This run uses the IHP SG13G2 PDK with a modified .lib file. The gates' delay, capacitance and power values were changed, so the results differ from those of the original IHP SG13G2. The other PDK files (.lef, .gds, wire RC) are unchanged.

[src/rtl/pattern_rom_arbiter.sv]
// ============================================================================
// Module   : pattern_rom_arbiter
// Purpose  : Round-robin arbiter sharing one synchronous pattern ROM
//            (1-cycle read latency) among NUM_CH per-voice pattern
//            sequencers. One read can be issued per cycle. Each read word
//            is routed back to the channel that issued it with a one-hot
//            acknowledge pulse.
// Ports    : i_clk       - system clock, rising edge
//            i_rst_n     - asynchronous active-low reset
//            i_req       - per-channel read request (held until ack)
//            i_addr      - per-channel address, channel c at [c*AW +: AW]
//            o_ack       - one-hot pulse, o_rdata valid for that channel
//            o_rdata     - read data shared by all channels
//            o_rom_addr  - registered ROM address
//            i_rom_data  - ROM data, valid the cycle after o_rom_addr
//            o_busy      - a read is in flight in either pipeline stage
// Revision : 1.0 - initial release
// ============================================================================
`default_nettype none

module pattern_rom_arbiter #(
    parameter int NUM_CH = 4,
    parameter int AW     = 8,
    parameter int DW     = 16
) (
    input  logic                 i_clk,
    input  logic                 i_rst_n,
    input  logic [NUM_CH-1:0]    i_req,
    input  logic [NUM_CH*AW-1:0] i_addr,
    output logic [NUM_CH-1:0]    o_ack,
    output logic [DW-1:0]        o_rdata,
    output logic [AW-1:0]        o_rom_addr,
    input  logic [DW-1:0]        i_rom_data,
    output logic                 o_busy
);

    localparam int            PW       = (NUM_CH > 1) ? $clog2(NUM_CH) : 1;
    localparam logic [PW:0]   C_NUM_CH = (PW+1)'(NUM_CH);

    // Pipeline state: s1 = address presented to ROM, s2 = ROM data returning
    logic [PW-1:0]     rr_ptr_q,   rr_ptr_d;
    logic              s1_valid_q, s1_valid_d;
    logic [PW-1:0]     s1_id_q,    s1_id_d;
    logic              s2_valid_q;
    logic [PW-1:0]     s2_id_q;
    logic [AW-1:0]     rom_addr_q, rom_addr_d;

    logic [NUM_CH-1:0] w_elig;
    logic [NUM_CH-1:0] w_rot;
    logic              w_any;
    logic [PW-1:0]     w_off;
    logic [PW:0]       w_sum;
    logic [PW:0]       w_win_ext;
    logic [PW-1:0]     w_win_id;
    logic [PW:0]       w_nxt_ext;
    logic [AW-1:0]     w_win_addr;

    // A channel already occupying s1 or s2 is masked so a held request is
    // never granted twice for the same read.
    genvar g;
    generate
        for (g = 0; g < NUM_CH; g++) begin : g_elig
            assign w_elig[g] = i_req[g]
                             & ~(s1_valid_q & (s1_id_q == PW'(g)))
                             & ~(s2_valid_q & (s2_id_q == PW'(g)));
        end
    endgenerate

    // Rotate eligibility so bit 0 corresponds to rr_ptr, then pick the
    // lowest set bit; the winner is rr_ptr plus that offset, mod NUM_CH.
    assign w_rot = NUM_CH'({w_elig, w_elig} >> rr_ptr_q);
    assign w_any = |w_rot;

    always_comb begin
        w_off = '0;
        for (int i = NUM_CH-1; i >= 0; i--) begin
            if (w_rot[i]) begin
                w_off = PW'(i);
            end
        end
    end

    assign w_sum     = {1'b0, rr_ptr_q} + {1'b0, w_off};
    assign w_win_ext = (w_sum >= C_NUM_CH) ? (w_sum - C_NUM_CH) : w_sum;
    assign w_win_id  = w_win_ext[PW-1:0];
    assign w_nxt_ext = {1'b0, w_win_id} + {{PW{1'b0}}, 1'b1};

    always_comb begin
        w_win_addr = '0;
        for (int c = 0; c < NUM_CH; c++) begin
            if (w_win_id == PW'(c)) begin
                w_win_addr = i_addr[c*AW +: AW];
            end
        end
    end

    // Next-state: address and pointer only advance on a grant
    always_comb begin
        rr_ptr_d   = rr_ptr_q;
        s1_id_d    = s1_id_q;
        rom_addr_d = rom_addr_q;
        s1_valid_d = w_any;
        if (w_any) begin
            s1_id_d    = w_win_id;
            rom_addr_d = w_win_addr;
            rr_ptr_d   = (w_nxt_ext == C_NUM_CH) ? '0 : w_nxt_ext[PW-1:0];
        end
    end

    always_ff @(posedge i_clk or negedge i_rst_n) begin
        if (!i_rst_n) begin
            rr_ptr_q   <= '0;
            s1_valid_q <= 1'b0;
            s1_id_q    <= '0;
            s2_valid_q <= 1'b0;
            s2_id_q    <= '0;
            rom_addr_q <= '0;
        end else begin
            rr_ptr_q   <= rr_ptr_d;
            s1_valid_q <= s1_valid_d;
            s1_id_q    <= s1_id_d;
            rom_addr_q <= rom_addr_d;
            s2_valid_q <= s1_valid_q;
            s2_id_q    <= s1_id_q;
        end
    end

    // Ack is a pure decode of registered s2 state, so it is glitch-free
    // and at most one-hot by construction.
    generate
        for (g = 0; g < NUM_CH; g++) begin : g_ack
            assign o_ack[g] = s2_valid_q & (s2_id_q == PW'(g));
        end
    endgenerate

    assign o_rdata    = i_rom_data;
    assign o_rom_addr = rom_addr_q;
    assign o_busy     = s1_valid_q | s2_valid_q;

endmodule

`default_nettype wire

[config.mk]
export PLATFORM = ihp-sg13g2
export DESIGN_NAME = pattern_rom_arbiter
export DESIGN_NICKNAME = d
export VERILOG_FILES = /design/src/rtl/pattern_rom_arbiter.sv
export SDC_FILE = /design/constraint.sdc
export NUM_CORES = 1
export LEC_CHECK = 0
export ABC_AREA = 1
export BUFFER_PORTS_ARGS = -buffer_cell sg13g2_buf_2
export CAP_MARGIN = 20
export CELL_PAD_IN_SITES_DETAIL_PLACEMENT = 1
export CELL_PAD_IN_SITES_GLOBAL_PLACEMENT = 2
export CORE_MARGIN = 30
export CORE_UTILIZATION = 23
export DETAILED_ROUTE_END_ITERATION = 12
export LIB_FILES = /design/modified/sg13g2_stdcell_typ_1p20V_25C.lib
export PLACE_DENSITY = 0.89
export REMOVE_ABC_BUFFERS = 1
export SETUP_SLACK_MARGIN = 0.02
export SLEW_MARGIN = 20
export SYNTH_ARGS = -nofsm -noshare
export SYNTH_HDL_FRONTEND = slang
export SYNTH_SLANG_ARGS = --single-unit
[constraint.sdc]
create_clock -name i_clk -period 1.45 [get_ports i_clk]
set_input_delay 0.145 -clock i_clk [delete_from_list [all_inputs] [get_ports i_clk]]
set_output_delay 0.145 -clock i_clk [all_outputs]
set_load 0.005 [all_outputs]
[ihp-sg13g2_excerpts/config.mk]
# Some lines of ihp-sg13g2/config.mk
# The design's config.mk overrides what is set with ?=.
export DONT_USE_CELLS += \
sg13g2_lgcp_1 \
sg13g2_sighold \
sg13g2_slgcp_1 \
sg13g2_dfrbp_2
export IO_PLACER_V ?= Metal2
export IO_PLACER_H ?= Metal3
export CORE_MARGIN ?= 17.5
export PLACE_DENSITY ?= 0.65
export MIN_ROUTING_LAYER    ?= Metal2
export MAX_ROUTING_LAYER    ?= Metal5
[ihp-sg13g2_excerpts/tech.lef]
# Some lines of ihp-sg13g2/lef/sg13g2_tech.lef
LAYER Metal2
  TYPE ROUTING ;
  DIRECTION VERTICAL ;
  PITCH 0.48 ;
  WIDTH 0.20 ;
END Metal2
LAYER Metal3
  TYPE ROUTING ;
  DIRECTION HORIZONTAL ;
  PITCH 0.42 ;
  WIDTH 0.20 ;
END Metal3
LAYER Metal4
  TYPE ROUTING ;
  DIRECTION VERTICAL ;
  PITCH 0.48 ;
  WIDTH 0.20 ;
END Metal4
LAYER Metal5
  TYPE ROUTING ;
  DIRECTION HORIZONTAL ;
  PITCH 0.42 ;
  WIDTH 0.20 ;
END Metal5
# Some lines of ihp-sg13g2/lef/sg13g2_stdcell.lef
SITE CoreSite
  CLASS CORE ;
  SIZE 0.48 BY 3.78 ;
END CoreSite
[ihp-sg13g2_excerpts/setRC.tcl]
# Some lines of ihp-sg13g2/setRC.tcl
# Resistance in kohm and capacitance in pF, per um of wire. Final timing uses extracted values instead.
set_layer_rc -layer Metal2 -resistance 2.53519E-03 -capacitance 1.69121E-04
set_layer_rc -layer Metal3 -resistance 1.54329E-03 -capacitance 1.82832E-04
set_layer_rc -layer Metal4 -resistance 6.31424E-04 -capacitance 1.66454E-04
set_layer_rc -layer Metal5 -resistance 6.84051E-04 -capacitance 8.57431E-05
set_wire_rc -signal -resistance 2.07259E-03 -capacitance 1.73072E-04
set_wire_rc -clock -resistance 2.48603E-03 -capacitance 1.44812E-04
[ihp-sg13g2_excerpts/modified/cells.lib]
/* modified .lib (not the original values) */
/* Excerpt of the modified library that the flow read. It holds, for a selection of cell families,
   the type with the most instances after synthesis of run 1. It also covers part of the worst setup
   path after layout of run 1. Delay tables are given for some arcs of that path, cut to the rows
   and columns near its slews and loads. The other tables are samples, cut to their first index
   points. Other cells, attributes and tables are omitted. */
/* /design/modified/sg13g2_stdcell_typ_1p20V_25C.lib (modified) */
library (sg13g2_stdcell_typ_1p20V_25C) {
  delay_model : table_lookup;
  capacitive_load_unit (1,pf);
  leakage_power_unit : "1pW";
  time_unit : "1ns";
  voltage_unit : "1V";
  nom_voltage : 1.2;
  power_lut_template (POWER_7x7ds1) {
    variable_1 : input_transition_time;
    variable_2 : total_output_net_capacitance;
  }
  lu_table_template (TIMING_DELAY_7x7ds1) {
    variable_1 : input_net_transition;
    variable_2 : total_output_net_capacitance;
  }
  power_lut_template (passive_POWER_7x1ds1) {
    variable_1 : input_transition_time;
  }
  cell (sg13g2_a21o_1) {
    area : 12.7008;
    cell_leakage_power : 129.803;
    pin (X) {
      direction : "output";
      function : "((A1*A2)+B1)";
      timing () {
        related_pin : "A1";
        timing_sense : positive_unate;
        timing_type : combinational;
        cell_rise (TIMING_DELAY_7x7ds1) {
          index_1 ("0.0186, 0.0966");
          index_2 ("0.001, 0.0234, 0.039");
          values ( \
            "0.103384, 0.193869, 0.250205", \
            "0.149303, 0.239948, 0.296257" \
          );
        }
      }
    }
    pin (A1) {
      direction : "input";
      capacitance : 0.00282628;
    }
    pin (A2) {
      direction : "input";
      capacitance : 0.00291963;
    }
    pin (B1) {
      direction : "input";
      capacitance : 0.0027369;
    }
  }
  cell (sg13g2_buf_1) {
    area : 7.2576;
    cell_leakage_power : 65.087;
    pin (X) {
      direction : "output";
      function : "A";
      timing () {
        related_pin : "A";
        timing_sense : positive_unate;
        timing_type : combinational;
        cell_rise (TIMING_DELAY_7x7ds1) {
          index_1 ("0.0186, 0.0966, 0.174");
          index_2 ("0.001, 0.0234, 0.039");
          values ( \
            "0.0656052, 0.152216, 0.209736", \
            "0.109526, 0.196981, 0.254595", \
            "0.137, 0.225428, 0.282933" \
          );
        }
      }
      internal_power () {
        related_pin : "A";
        rise_power (POWER_7x7ds1) {
          index_1 ("0.0186, 0.0966, 0.174");
          index_2 ("0.001, 0.0234, 0.039");
          values ( \
            "0.00474297, 0.00508327, 0.00507453", \
            "0.00451773, 0.00479666, 0.00486041", \
            "0.00454926, 0.00475388, 0.00476104" \
          );
        }
      }
    }
    pin (A) {
      direction : "input";
      capacitance : 0.00190125;
    }
  }
  cell (sg13g2_dfrbpq_1) {
    area : 48.9888;
    cell_leakage_power : 331.835;
    pin (Q) {
      direction : "output";
      function : "IQ";
    }
    pin (CLK) {
      direction : "input";
      capacitance : 0.00240962;
      internal_power () {
        rise_power (passive_POWER_7x1ds1) {
          index_1 ("0.0186, 0.0966, 0.174");
          values ( \
            "0.00961072, 0.00927463, 0.0092976" \
          );
        }
      }
    }
    pin (D) {
      direction : "input";
      capacitance : 0.00123507;
    }
    pin (RESET_B) {
      direction : "input";
      capacitance : 0.00442539;
    }
    ff (IQ,IQN) {
      clear : "RESET_B'";
      clocked_on : "CLK";
      next_state : "D";
    }
  }
  cell (sg13g2_dfrbpq_2) {
    area : 50.8032;
    pin (Q) {
      direction : "output";
      function : "IQ";
      timing () {
        related_pin : "CLK";
        timing_sense : non_unate;
        timing_type : rising_edge;
        cell_rise (TIMING_DELAY_7x7ds1) {
          index_1 ("0.0186, 0.0966, 0.174");
          index_2 ("0.001, 0.0468");
          values ( \
            "0.23782, 0.339728", \
            "0.29114, 0.393035", \
            "0.327615, 0.429488" \
          );
        }
      }
    }
    pin (CLK) {
      direction : "input";
      capacitance : 0.00241778;
    }
    pin (D) {
      direction : "input";
      capacitance : 0.00123825;
    }
    pin (RESET_B) {
      direction : "input";
      capacitance : 0.00446373;
    }
    ff (IQ,IQN) {
      clear : "RESET_B'";
      clocked_on : "CLK";
      next_state : "D";
    }
  }
  cell (sg13g2_inv_2) {
    area : 7.2576;
    cell_leakage_power : 120.918;
    pin (Y) {
      direction : "output";
      function : "!(A)";
      timing () {
        related_pin : "A";
        timing_sense : negative_unate;
        timing_type : combinational;
        cell_rise (TIMING_DELAY_7x7ds1) {
          index_1 ("0.0186, 0.0966");
          index_2 ("0.001, 0.0468, 0.078");
          values ( \
            "0.0227099, 0.107064, 0.161987", \
            "0.0427526, 0.160929, 0.218055" \
          );
        }
      }
    }
    pin (A) {
      direction : "input";
      capacitance : 0.00459665;
    }
  }
  cell (sg13g2_nand2_1) {
    area : 7.2576;
    pin (Y) {
      direction : "output";
      function : "!(A*B)";
      timing () {
        related_pin : "B";
        timing_sense : negative_unate;
        timing_type : combinational;
        cell_fall (TIMING_DELAY_7x7ds1) {
          index_1 ("0.0186, 0.0966, 0.174, 0.3294");
          index_2 ("0.001, 0.0234, 0.039");
          values ( \
            "0.0312042, 0.114076, 0.170755", \
            "0.053128, 0.146903, 0.20428", \
            "0.0658344, 0.17476, 0.234962", \
            "0.0821765, 0.220352, 0.288088" \
          );
        }
      }
    }
    pin (A) {
      direction : "input";
      capacitance : 0.00303023;
    }
    pin (B) {
      direction : "input";
      capacitance : 0.00312703;
    }
  }
  cell (sg13g2_nand3_1) {
    area : 9.072;
    cell_leakage_power : 46.2079;
    pin (Y) {
      direction : "output";
      function : "!(A*B*C)";
      internal_power () {
        related_pin : "C";
        rise_power (POWER_7x7ds1) {
          index_1 ("0.0186, 0.0966, 0.174");
          index_2 ("0.001, 0.0234");
          values ( \
            "0.00146687, 0.00147431", \
            "0.00133445, 0.00140776", \
            "0.00137181, 0.00137258" \
          );
        }
      }
    }
    pin (A) {
      direction : "input";
      capacitance : 0.00302376;
    }
    pin (B) {
      direction : "input";
      capacitance : 0.00315996;
    }
    pin (C) {
      direction : "input";
      capacitance : 0.00312813;
    }
  }
  cell (sg13g2_nor2_1) {
    area : 7.2576;
    cell_leakage_power : 48.9249;
    pin (Y) {
      direction : "output";
      function : "!(A+B)";
    }
    pin (A) {
      direction : "input";
      capacitance : 0.00310149;
    }
    pin (B) {
      direction : "input";
      capacitance : 0.00297744;
    }
  }
  cell (sg13g2_nor2_2) {
    area : 10.8864;
    pin (Y) {
      direction : "output";
      function : "!(A+B)";
      timing () {
        related_pin : "A";
        timing_sense : negative_unate;
        timing_type : combinational;
        cell_rise (TIMING_DELAY_7x7ds1) {
          index_1 ("0.0186, 0.0966");
          index_2 ("0.001, 0.0234");
          values ( \
            "0.0386067, 0.104079", \
            "0.0614735, 0.13416" \
          );
        }
      }
    }
    pin (A) {
      direction : "input";
      capacitance : 0.00591939;
    }
    pin (B) {
      direction : "input";
      capacitance : 0.00571641;
    }
  }
  cell (sg13g2_nor2b_1) {
    area : 9.072;
    pin (Y) {
      direction : "output";
      function : "!(A+!B_N)";
      timing () {
        related_pin : "A";
        timing_sense : negative_unate;
        timing_type : combinational;
        cell_rise (TIMING_DELAY_7x7ds1) {
          index_1 ("0.0186, 0.0966");
          index_2 ("0.001, 0.0234");
          values ( \
            "0.0346156, 0.164726", \
            "0.057089, 0.199293" \
          );
        }
      }
    }
    pin (A) {
      direction : "input";
      capacitance : 0.00298195;
    }
    pin (B_N) {
      direction : "input";
      capacitance : 0.00231125;
    }
  }
  cell (sg13g2_o21ai_1) {
    area : 9.072;
    cell_leakage_power : 82.316;
    pin (Y) {
      direction : "output";
      function : "!((A1+A2)*B1)";
      timing () {
        related_pin : "A1";
        timing_sense : negative_unate;
        timing_type : combinational;
        cell_rise (TIMING_DELAY_7x7ds1) {
          index_1 ("0.0186, 0.0966, 0.174");
          index_2 ("0.001, 0.0234, 0.039");
          values ( \
            "0.0641678, 0.214682, 0.317745", \
            "0.0915344, 0.245791, 0.349125", \
            "0.109329, 0.272414, 0.376127" \
          );
        }
      }
    }
    pin (A1) {
      direction : "input";
      capacitance : 0.00350641;
    }
    pin (A2) {
      direction : "input";
      capacitance : 0.00347422;
    }
    pin (B1) {
      direction : "input";
      capacitance : 0.00333802;
    }
  }
  cell (sg13g2_or2_1) {
    area : 9.072;
    cell_leakage_power : 78.1286;
    pin (X) {
      direction : "output";
      function : "(A+B)";
      timing () {
        related_pin : "A";
        timing_sense : positive_unate;
        timing_type : combinational;
        cell_rise (TIMING_DELAY_7x7ds1) {
          index_1 ("0.0186, 0.0966");
          index_2 ("0.001, 0.0234");
          values ( \
            "0.0732767, 0.159043", \
            "0.12159, 0.208036" \
          );
        }
      }
    }
    pin (A) {
      direction : "input";
      capacitance : 0.00204906;
    }
    pin (B) {
      direction : "input";
      capacitance : 0.00190661;
    }
  }
}
The following results are with the modified .lib, not the original.
After elaboration in Yosys (flattened, before gate mapping):

Cells that the tools add are included.

* logic and storage cells: 60
* register bits: 16
* output and inout bits: 29

* bitwise gates (word level): 25
* multiplexer cells: 10
* order comparisons: 1
* add/subtract/negate cells: 3
* equality and inequality tests: 10
* shift operators: 1
* reduce and logical (&&, ||, !) cells: 4

Operator list (number)
* 8-bit 2-to-1 mux: 4
* 1-bit AND: 16
* 2-bit equality test (second input constant): 6
* 2-bit 2-to-1 mux: 6
* 1-bit inverter: 8
* 8-bit by 2-bit right shift with 4-bit output: 1
* 2-bit by 1-bit equality test with 1-bit output (second input constant): 3
* 2-bit zero test: 3
* 4-bit OR reduction: 1
* 2-bit by 1-bit adder with 3-bit output (second input constant): 1
* 2-bit by 2-bit adder with 3-bit output: 1
* 3-bit equality test (second input constant): 1
* 3-bit >= comparator (second input constant): 1
* 2-bit by 1-bit subtractor with 2-bit output (second input constant): 1
* 1-bit bitwise OR: 1

Depth between registers and ports, before layout:

Gate-level depths: netlist of run 1.

* depth in word-level cells: 18
* mapped depth: 17
* mapped depth without buffers: 17

Least setup slack after synthesis of run 1:

Ideal clock, no wire load.

* path type: register to register
* start: register s1_id_q[1]
* end: register rom_addr_q[2] (netlist: o_rom_addr[2])
* slack: 9 ps
* setup time: 166 ps
* period minus slack after synthesis: 1441 ps
* cell stages (with the launch flop): 17
* required time: 1284 ps
* arrival time: 1275 ps
* cells stage by stage: dfrbpq_1 inv_2 nand3_1 nand3_1 nand2_1 nand3_1 nand2_2 inv_2 nand2_2 nand3_1 buf_8 nand2_1 nand2_2 nand3_1 nand2_1 nor2_1 nor2b_1

* cells in the longest elaborated chain, start to end: 18

RTL lines
* from (decl): RTL line 43 `logic [PW-1:0] s1_id_q, s1_id_d;`
* from (signal assigned): RTL line 121 `s1_id_q <= s1_id_d;`
* 2-bit by 1-bit equality test with 1-bit output, or another cell as far along: RTL line 64 `& ~(s1_valid_q & (s1_id_q == PW'(g)))`
* 1-bit AND: RTL line 64
* 1-bit inverter: RTL line 64
* 1-bit AND: RTL line 64
* 1-bit AND: RTL line 65 `& ~(s2_valid_q & (s2_id_q == PW'(g)));`
* 8-bit by 2-bit right shift with 4-bit output (*): RTL line 71 `assign w_rot = NUM_CH'({w_elig, w_elig} >> rr_ptr_q);`
* 2-bit 2-to-1 mux (4 in a row): RTL line 77 `if (w_rot[i]) begin`
* 2-bit by 2-bit adder with 3-bit output: RTL line 83 `assign w_sum = {1'b0, rr_ptr_q} + {1'b0, w_off};`
* 3-bit >= comparator / 2-bit by 1-bit subtractor with 2-bit output (equally long branches): RTL line 84 `assign w_win_ext = (w_sum >= C_NUM_CH) ? (w_sum - C_NUM_CH) : w_sum;`
* 2-bit 2-to-1 mux: RTL line 84
* 2-bit zero test: RTL line 91 `if (w_win_id == PW'(c)) begin`
* 8-bit 2-to-1 mux (4 in a row): RTL line 91
* to (signal assigned): RTL line 122 `rom_addr_q <= rom_addr_d;`
* to (decl): RTL line 46 `logic [AW-1:0] rom_addr_q, rom_addr_d;`

Mark *: on every way between the ends. The rest lies on a longest branch, timed or not.
A chain may end at the register's enable or synchronous reset.

Final worst setup path of run 1:

* start: register s2_id_q[0]
* end: register rom_addr_q[5] (netlist: o_rom_addr[5])

* cells in the longest elaborated chain, start to end: 17

RTL lines
* from (decl): RTL line 45 `logic [PW-1:0] s2_id_q;`
* from (signal assigned): RTL line 124 `s2_id_q <= s1_id_q;`
* 2-bit by 1-bit equality test with 1-bit output, or another cell as far along: RTL line 65
* 1-bit AND: RTL line 65
* 1-bit inverter: RTL line 65
* 1-bit AND: RTL line 65
* 8-bit by 2-bit right shift with 4-bit output (*): RTL line 71
* 2-bit 2-to-1 mux (4 in a row): RTL line 77
* 2-bit by 2-bit adder with 3-bit output: RTL line 83
* 3-bit >= comparator / 2-bit by 1-bit subtractor with 2-bit output (equally long branches): RTL line 84
* 2-bit 2-to-1 mux: RTL line 84
* 2-bit zero test: RTL line 91
* 8-bit 2-to-1 mux (4 in a row): RTL line 91

Marked as above.

Use of the excerpt's cells after synthesis of run 1:

Cells by type
* nand3_1: number 48, area 435.5 um2
* nand2_1: number 42, area 304.8 um2
* dfrbpq_1: number 16, area 783.8 um2
* buf_1: number 16, area 116.1 um2
* nor2_1: number 12, area 87.1 um2
* nor2b_1: number 8, area 72.6 um2
* inv_2: number 7, area 50.8 um2
* nor2_2: number 2, area 21.8 um2
* a21o_1: number 1, area 12.7 um2
* o21ai_1: number 1, area 9.1 um2
* or2_1: number 1, area 9.1 um2
* types not in the excerpt (9): number 46, area 515.3 um2
* total: number 200, area 2418.6 um2

Worst setup path after layout of run 1, arc by arc:

With extracted wires. A load is pins plus wire; the timer also models wire resistance, so a delay can differ from the table's value at that load.

* path type: register to register
* launch clock arrival: 0.2401 ns

Arcs
* dfrbpq_2: arc CLK to Q, edges rise to rise, input wire delay 0.0000 ns, input transition 0.0445 ns, load capacitance 0.0122 pF, arc delay 0.2804 ns
* buf_1: arc A to X, edges rise to rise, input wire delay 0.0002 ns, input transition 0.0548 ns, load capacitance 0.0071 pF, arc delay 0.1095 ns
* nand3_1: arc C to Y, edges rise to fall, input wire delay 0.0001 ns, input transition 0.0510 ns, load capacitance 0.0152 pF, arc delay 0.1377 ns
* nand3_1: arc A to Y, edges fall to rise, input wire delay 0.0001 ns, input transition 0.1320 ns, load capacitance 0.0119 pF, arc delay 0.0889 ns
* nand2_1: arc A to Y, edges rise to fall, input wire delay 0.0001 ns, input transition 0.0704 ns, load capacitance 0.0076 pF, arc delay 0.0683 ns
* nand3_1: arc A to Y, edges fall to rise, input wire delay 0.0000 ns, input transition 0.0545 ns, load capacitance 0.0073 pF, arc delay 0.0506 ns
* nand2_2: arc B to Y, edges rise to fall, input wire delay 0.0000 ns, input transition 0.0465 ns, load capacitance 0.0138 pF, arc delay 0.0633 ns
* nor2_2: arc A to Y, edges fall to rise, input wire delay 0.0002 ns, input transition 0.0504 ns, load capacitance 0.0197 pF, arc delay 0.1049 ns
* nand2_2: arc B to Y, edges rise to fall, input wire delay 0.0002 ns, input transition 0.0989 ns, load capacitance 0.0071 pF, arc delay 0.0648 ns
* nand2_1: arc A to Y, edges fall to rise, input wire delay 0.0000 ns, input transition 0.0361 ns, load capacitance 0.0074 pF, arc delay 0.0420 ns
* nand2_2: arc B to Y, edges rise to fall, input wire delay 0.0001 ns, input transition 0.0417 ns, load capacitance 0.0177 pF, arc delay 0.0696 ns
* buf_1: arc A to X, edges fall to fall, input wire delay 0.0002 ns, input transition 0.0605 ns, load capacitance 0.0075 pF, arc delay 0.1140 ns
* nor2_2: arc B to Y, edges fall to rise, input wire delay 0.0001 ns, input transition 0.0438 ns, load capacitance 0.0370 pF, arc delay 0.1469 ns
* nand2_1: arc B to Y, edges rise to fall, input wire delay 0.0008 ns, input transition 0.1691 ns, load capacitance 0.0055 pF, arc delay 0.0867 ns
* nand3_1: arc A to Y, edges fall to rise, input wire delay 0.0000 ns, input transition 0.0522 ns, load capacitance 0.0111 pF, arc delay 0.0607 ns
* nor2_2: arc B to Y, edges rise to fall, input wire delay 0.0002 ns, input transition 0.0620 ns, load capacitance 0.0036 pF, arc delay 0.0342 ns
* nor2b_1: arc A to Y, edges fall to rise, input wire delay 0.0000 ns, input transition 0.0208 ns, load capacitance 0.0027 pF, arc delay 0.0454 ns

* arrival time: 1.8105 ns
* required time: 1.5230 ns
* slack: -0.2875 ns

The following results are with the modified .lib, not the original.
==> run metrics, run 1 <==
outcome=complete, but fails checks; failing checks=setup timing; crit path buf inv count=2; share of layout cells above drive strength 1=slightly above 40%; Fin. Hold Viols=0; Top Layer Used=Metal4; synth warn=1; largest net degree at the start of global routing=9; Max-cap violations=0; CTS Buf Count=5; Final setup viols=13; Yosys reg bits=16; hold slack=0.148 ns; DRC=0; CP max stage delay=~0.28 ns; initial antenna violation count=0; Pins Over Slew Limit=0; WL per Instance=26.0 um; DR WL Metal3=3.48 mm; fin util=33.6%; post-synth top area share=between 30% and 40%; CTS tree=done; DR pass1 iterations=4; dpl cells=~280; Syn Std Cell Area=2420 sq um; worst rel slew slack=89.7%; die footprint=26400 sq um; setup_tns=-2.98 ns; CP Class=flip-flop to flip-flop; synthesized instance count=200; largest area contributor in the netlist=dfrbpq_1; number of max-fanout violations in the final report=0; nets=about 360; first-pass GRT wire length=between 10 and 15 mm; vias in the first global route=1770; CP top delay family=simple AND/OR/NAND/NOR gates; clk buf depth=2; Avg Inst Size Synth=12.1 sq um; routed vias/inst=around 5.4; largest cells by area after synthesis=dfrbpq_1 (32%), nand3_1 (18%), nand2_1 (13%); Critical Path AT=1.81 ns; min Tclk post-route=1.74 ns; WL final=8.01 mm; CP Cell Sequence=buf_1 -> nand3_1 -> nand3_1 -> nand2_1 -> nand3_1 -> nand2_2 -> nor2_2 -> nand2_2 -> nand2_1 -> nand2_2 -> buf_1 -> nor2_2 -> nand2_1 -> nand3_1 -> nor2_2 -> nor2b_1; Setup WS post-layout=-0.288 ns; Crit-path slowest cell=dfrbpq_2; area of the core=10400 sq um; antenna diode count=0; Initial DRC Count=60; hold_buf cts=0; Metal4 routed WL=137 um; clock sink count=16; Initial Util=about 23%; Setup crit start kind=flip-flop; io pins=83; Synth-to-Final Area Change=45.1%; final period utilization=120%; filler cell count=827; Antenna Nets Post-Route=0; most frequent cells in the layout=buf_2 (63), buf_1 (54), nand3_1 (48), nand2_1 (30), nand2_2 (21); most common cell after layout, fill and taps aside=buf_2; sequential share of the synthesized area=approximately a third; RePlAce Congestion=approximately 0.54; f_max=approximately 580 MHz; reg-to-reg slack, setup=-0.29 ns; distinct cell type count after synthesis=20; DR vias=between 1500 and 2000; H-tree depth=2; critical path's most frequent cell=nand3_1; # rows=27; crit path capture type=flip-flop; worst-path fanout max=7; Die Wd=163 um; Buffers on Ports=50; unrepaired setup endpoints after global routing=yes; Tapcell Cnt=0; Clock Latency Late Sink=0.25 ns; Worst-Margin Slew=0.257 ns; chip height=163 um; post-route insts no fill=approximately 300; Min-Delay Path Class=input port to async pin; Global Route Usage Sum=3.99%; GRT Residual Overflow=0; clk_skew=0.00869 ns; wl on Metal2=4.39 mm; root buf cell=buf_4; Clk pin slew, worst setup/hold paths=0.05 ns; Data required, critical path=about 1.5 ns; placed wire-length estimate=roughly 6.4 mm
## worst paths after layout
| kind | from | cells past startpoint | endpoint |
|---|---|---|---|
| max | s2_id_q[0] | 16 | o_rom_addr[5] |
| min | i_rst_n | 1 | o_rom_addr[6] |
| max reg2reg | s2_id_q[0] | 16 | o_rom_addr[5] |
| min reg2reg | o_rom_addr[3] | 2 | o_rom_addr[3] |
| max in group asynchronous | i_rst_n | 2 | s2_valid_q |
| min in group i_clk | i_addr[7] | 5 | o_rom_addr[7] |
## stage by stage
step,worst slack (ns),instance area (sq um)
after floorplan,-0.183,2180
after global placement,-0.225,3010
after detailed placement,-0.267,3010
after CTS,-0.234,3320
after global routing,-0.450,3510
final,-0.288,3510
## area by class of cell
class / count / area (sq um) / share of cell area, %
flip-flops and latches: 16 / 797 / 22.7
multi-input cells: 148 / 1380 / 39.2
inverters: 14 / 112 / 3.21
clock buffers: 5 / 72.6 / 2.07
repair buffers: 125 / 1150 / 32.8
## worst register-to-register path, stage delays in order, from the launching register on
cell	delay (ns)
dfrbpq_2	0.28
buf_1	0.11
nand3_1	0.14
nand3_1	0.09
nand2_1	0.07
nand3_1	0.05
nand2_2	0.06
nor2_2	0.11
nand2_2	0.07
nand2_1	0.04
nand2_2	0.07
buf_1	0.11
nor2_2	0.15
nand2_1	0.09
nand3_1	0.06
nor2_2	0.03
nor2b_1	0.05
## cell usage after synthesis
| cell | instances |
|---|---|
| nand4_1 | 14 |
| nand2_2 | 9 |
| inv_2 | 7 |
| a22oi_1 | 1 |
| nand3_1 | 48 |
| nor2b_1 | 8 |
| dfrbpq_1 | 16 |
| inv_4 | 2 |
| nor2_1 | 12 |
| buf_1 | 16 |
| nor2_2 | 2 |
| nand2_1 | 42 |
| o21ai_1 | 1 |
| inv_1 | 5 |
| buf_4 | 2 |
| a21o_1 | 1 |
| a21oi_1 | 1 |
| buf_8 | 4 |
| nand2b_1 | 8 |
| or2_1 | 1 |
## kinds of logic after synthesis
logic type      count (synthesis)  synth area share, %
simple gates                  144                 51.8
buf+inv                        36                 14.0
flops                          16                 32.4
compound gates                  4                 1.72
## layer usage
| layer | vias to the layer above | GRT usage [%] |
|---|---|---|
| Metal1 | 888 | - |
| Metal2 | 756 | 9.99 |
| Metal3 | 20 | 6.35 |
| Metal4 | 0 | 0 |
| Metal5 | - | 0 |
## repair_timing
item,CTS,global route
pin swaps,12,25
setup endpoints to repair,13,14
gates resized for setup,25,26
setup buffers,18,15
gates cloned,0,0
## sequential cells by signal (all words and copies together), names as in the netlist
signal,flops
o_rom_addr,8
rr_ptr_q,2
s1_id_q,2
s2_id_q,2
s1_valid_q,1
s2_valid_q,1
Power of run 1 is not shown: default switching activity piles up to over one toggle a cycle in this logic, so the estimate is an artifact.
==> inputs of run 2 (changes only) <==
==> constraint.sdc (replaced) <==
create_clock -name i_clk -period 1.45 [get_ports i_clk]
set_input_delay 0 -clock i_clk [delete_from_list [all_inputs] [get_ports i_clk]]
set_output_delay 0 -clock i_clk [all_outputs]
set_load 0.005 [all_outputs]
The following results are with the modified .lib, not the original.
==> run metrics, run 2 (same netlist as run 1, synthesis figures left out) <==
Post-DP Area=3010 sq um; final instance area=3430 sq um; number of flip-flops in the largest register=8; DR vias=approximately 1700; Metal4 routed WL=roughly 46 um; CTS tree=done; worst-path fanout max=8; Buffers on Ports=50; io pins=83; chip height=approximately 160 um; Initial DRC Count=82; clk_skew=0.00824 ns; clock sink count=16; DRC=0; failing checks=setup timing; routed vias/inst=5.50; f_max=581 MHz; dpl ws=-0.267 ns; # rows=27; Synth-to-Final Area Change=41.8%; H-tree depth=2; Worst-Margin Slew=between 0.2 and 0.3 ns; Die Wd=approximately 160 um; WL final=8.00 mm; antenna diode count=0; clk buf depth=2; DR WL Metal3=about 3.4 mm; reg-to-reg critical path startpoint=s1_id_q[1]; GRT Residual Overflow=0; initial antenna violation count=0; DR pass1 iterations=4; Register Area=797 sq um; outcome=complete, but fails checks; Min-Delay Path Class=input port to primary output; Critical Path AT=approximately 1.8 ns; wl on Metal2=4.49 mm; worst hold start=i_rom_data[14]; Clock Latency Late Sink=around 0.25 ns; Max-cap violations=0; Pins Over Slew Limit=0; largest net degree at the start of global routing=9; vias in the first global route=between 1500 and 2000; Initial Util=23.2%; Antenna Nets Post-Route=0; WL per Instance=26.6 um; Final setup viols=12; Setup crit start kind=flip-flop; Fin. Hold Viols=0; nets=357; worst rel slew slack=89.8%; die footprint=26400 sq um; CTS Buf Count=5; area of the core=between 10000 and 15000 sq um; area taken by multi-input logic gates=1360 sq um; RePlAce Congestion=roughly 0.54; crit path from=s1_id_q[1]; min Tclk post-route=around 1.7 ns; Tapcell Cnt=0; root buf cell=buf_4; unrepaired setup endpoints after global routing=yes; filler cell count=830; Clk pin slew, worst setup/hold paths=about 0.050 ns; Global Route Usage Sum=a little over 4%; CP Class=flip-flop to flip-flop; crit path capture type=flip-flop; most common cell after layout, fill and taps aside=buf_2; reg-to-reg slack, setup=-0.27 ns; Setup WS post-layout=-0.271 ns; number of max-fanout violations in the final report=0; setup_tns=-2.80 ns; final period utilization=119%; most frequent cells in the layout=buf_2 (63), nand3_1 (48), buf_1 (47), nand2_1 (28), nand2_2 (23); fin util=roughly a third; first-pass GRT wire length=11.8 mm; placed wire-length estimate=6.41 mm; share of layout cells above drive strength 1=40.2%; Data required, critical path=1.53 ns
## run 2: cell types whose count changed in the layout (fill, tap and decap cells not counted)
cell | before | now
nand2_1 | 30 | 28
nor2_1 | 2 | 8
nand2_2 | 21 | 23
inv_8 | 1 | 0
buf_8 | 8 | 7
buf_1 | 54 | 47
dlygate4sd3_1 | 0 | 1
inv_4 | 2 | 3
nor2_2 | 12 | 6
## run 2: critical path, stage by stage, from the launching register on
cell and delay [ns]:
dfrbpq_2 0.31, inv_2 0.06, nand3_1 0.07, nand3_1 0.10, nand2_1 0.07, nand3_1 0.08
nand2_2 0.06, inv_2 0.04, nand2_2 0.04, nand3_1 0.18, nand2_2 0.17, buf_2 0.16
nand3_1 0.10, nand2_1 0.04, nor2_1 0.03, nor2b_1 0.05
## run 2: worst paths after layout
| path | to | cells after the start |
|---|---|---|
| min reg2reg | o_rom_addr[3] | 2 |
| min in group asynchronous | o_rom_addr[6] | 2 |
| max | o_rom_addr[1] | 15 |
| max in group asynchronous | s2_valid_q | 3 |
| min | o_rdata[14] | 0 |
| max reg2reg | o_rom_addr[1] | 15 |
## run 2: final cells by class
class / instances / share of cell area (%)
clock buffers: 5 / 2.12
inverters: 14 / 3.07
multi-input cells: 148 / 39.7
flip-flops and latches: 16 / 23.2
repair buffers: 118 / 31.9
## run 2: per-stage QoR
stage          instances  hold slack (ns)
6_report             301        0.0000535
5_1_grt              301         0.000190
4_1_cts              304         0.000157
3_5_place_dp         278         0.000157
3_3_place_gp         278         0.000157
2_1_floorplan        178                0
## run 2: repair_timing
action / CTS / global route
hold buffers: 1 / 0
gates resized for setup: 27 / 18
setup endpoints to repair: 13 / 14
endpoints found under the hold margin: 1 / 0
pin swaps: 12 / 9
setup buffers: 21 / 3
## run 2: per-layer routing
metal / global-route usage (%) / vias to the layer above / part of all wire (%)
Metal5: 0 / - / 0.16
Metal4: 0 / 2 / 0.58
Metal3: 6.31 / 16 / 43
Metal2: 10.2 / 766 / 56
Metal1: - / 873 / -
Power of run 2 is left out for the same reason.
==> inputs of run 3 (changes only) <==
--- a/config.mk
+++ b/config.mk
@@ -11,10 +11,11 @@
 export CELL_PAD_IN_SITES_DETAIL_PLACEMENT = 1
 export CELL_PAD_IN_SITES_GLOBAL_PLACEMENT = 2
 export CORE_MARGIN = 30
-export CORE_UTILIZATION = 23
+export CORE_UTILIZATION = 27
+export CTS_CLUSTER_DIAMETER = 30
 export DETAILED_ROUTE_END_ITERATION = 12
 export LIB_FILES = /design/modified/sg13g2_stdcell_typ_1p20V_25C.lib
-export PLACE_DENSITY = 0.89
+export PLACE_DENSITY = 0.95
 export REMOVE_ABC_BUFFERS = 1
 export SETUP_SLACK_MARGIN = 0.02
 export SLEW_MARGIN = 20
==> constraint.sdc (replaced) <==
create_clock -name i_clk -period 2.1 [get_ports i_clk]
set_input_delay 0 -clock i_clk [delete_from_list [all_inputs] [get_ports i_clk]]
set_output_delay 0 -clock i_clk [all_outputs]
set_load 0.005 [all_outputs]
The following results are with the modified .lib, not the original.
==> run metrics, run 3 (same netlist as run 1, synthesis figures left out) <==
outcome=completed; placed wire-length estimate=5.94 mm; Pins Over Slew Limit=0; GRT Residual Overflow=0; nets=303; initial antenna violation count=0; Data required, critical path=roughly 2.2 ns; hold_buf cts=0; final period utilization=88.0%; worst rel slew slack=89.7%; Clk pin slew, worst setup/hold paths=0.05 ns; WL per Instance=~28 um; chip height=155 um; CP Cell Sequence=inv_2 -> nand3_1 -> nand2_1 -> nor2_2 -> nand2_1 -> nand2_1 -> nand2_2 -> buf_1 -> nor2_2 -> nand2_1 -> nand3_1 -> nor2_1 -> nor2b_1; io pins=83; DR pass1 iterations=4; Crit-path slowest cell=dfrbpq_1; final instance area=about 2800 sq um; dpl cells=242; filler cell count=685; area taken by multi-input logic gates=1300 sq um; Max-cap violations=0; critical path's most frequent cell=nand2_1; Worst R2R End=o_rom_addr[2]; WL final=7.02 mm; CP max stage delay=0.41 ns; routed vias/inst=slightly below 6; RePlAce Congestion=0.552; Resized Gates After CTS=0; Antenna Nets Post-Route=0; root buf cell=buf_4; DR vias=1426; reg-to-reg slack, setup=approximately 0.25 ns; die footprint=23900 sq um; most common cell after layout, fill and taps aside=buf_2; Die Wd=about 150 um; Tapcell Cnt=0; most frequent cells in the layout=buf_2 (50), nand3_1 (48), nand2_1 (42), dfrbpq_1 (16); Min-Delay Path Class=input port to primary output; Global Route Usage Sum=slightly below 4%; Initial DRC Count=38; reg-to-reg critical path startpoint=rr_ptr_q[1]; Synth-to-Final Area Change=16.1%; CP Class=flip-flop to flip-flop; Register Area=784 sq um; Post-DP Area=2730 sq um; Critical Path AT=1.92 ns; Worst-Margin Slew=0.259 ns; clock sink count=16; reg2reg path depth=13; clk_skew=0.00628 ns; share of layout cells above drive strength 1=30.4%; number of max-fanout violations in the final report=0; largest net degree at the start of global routing=9; number of flip-flops in the largest register=8; setup_tns=0 ns; crit path capture type=flip-flop; worst-path fanout max=8; # rows=24; first-pass GRT wire length=between 10 and 15 mm; clk buf depth=2; unrepaired setup endpoints after global routing=no; Buffers on Ports=50; CTS Buf Count=5; worst hold start=i_rom_data[14]; f_max=between 500 and 600 MHz; worst hold endpoint=o_rdata[14]; vias in the first global route=1577; post-route insts no fill=247; Clock Latency Late Sink=0.24 ns; Setup crit start kind=flip-flop; post-CTS setup repair buffer count=0; Hold Crit Depth=0; Final setup viols=0; antenna diode count=0; DRC=0; area of the core=around 8500 sq um; Initial Util=28.3%; H-tree depth=2; Fin. Hold Viols=0; CTS tree=done; min Tclk post-route=1.85 ns
-- run 3: cell types whose count changed in the layout (fill, tap and decap cells not counted), sizes merged --
cell | previous run | this run
buf | 122 | 69
dlygate4sd3 | 1 | 0
-- run 3: per-stage QoR --
step	setup WS, ns	utilization, %	hold slack [ns]
after floorplan	0.467	-	0
after global placement	0.291	32.0	0.000157
after detailed placement	0.250	32.0	0.000157
after CTS	0.235	32.9	0.000157
after global routing	0.0247	32.9	0.000190
final	0.253	32.9	0.0000535
-- run 3: layer usage --
layer   track usage, %  routed length [um]  up-vias
Metal1               -                   -      760
Metal2            8.51                3510      656
Metal3            7.35                3480       10
Metal4               0                  32        0
Metal5               0                   0        -
-- run 3: area by class of cell --
cell class / count / share of cell area [%]
multi-input combinational: 148 / 46.2
inverter: 14 / 3.56
timing repair buffer: 64 / 19.8
clock buffer: 5 / 2.59
sequential: 16 / 27.9
-- run 3: worst max-delay path, delay by kind of cell, from the launching register on --
| family | cells | cell delay [ns] |
|---|---|---|
| buffers and inverters | 2 | 0.40 |
| flip-flops | 1 | 0.41 |
| AND/OR/NAND/NOR | 11 | 0.87 |
-- run 3: how the worst max path moves through the flow --
stage | start | to | slack, ns
global placement | rr_ptr_q[1] | o_rom_addr[6] | 0.29
detailed placement | rr_ptr_q[0] | o_rom_addr[6] | 0.25
CTS | rr_ptr_q[0] | o_rom_addr[6] | 0.24
global route | rr_ptr_q[0] | o_rom_addr[7] | 0.02
floorplan | rr_ptr_q[0] | o_rom_addr[1] | 0.47
finish | rr_ptr_q[1] | o_rom_addr[2] | 0.25
Power of run 3 is left out for the same reason.
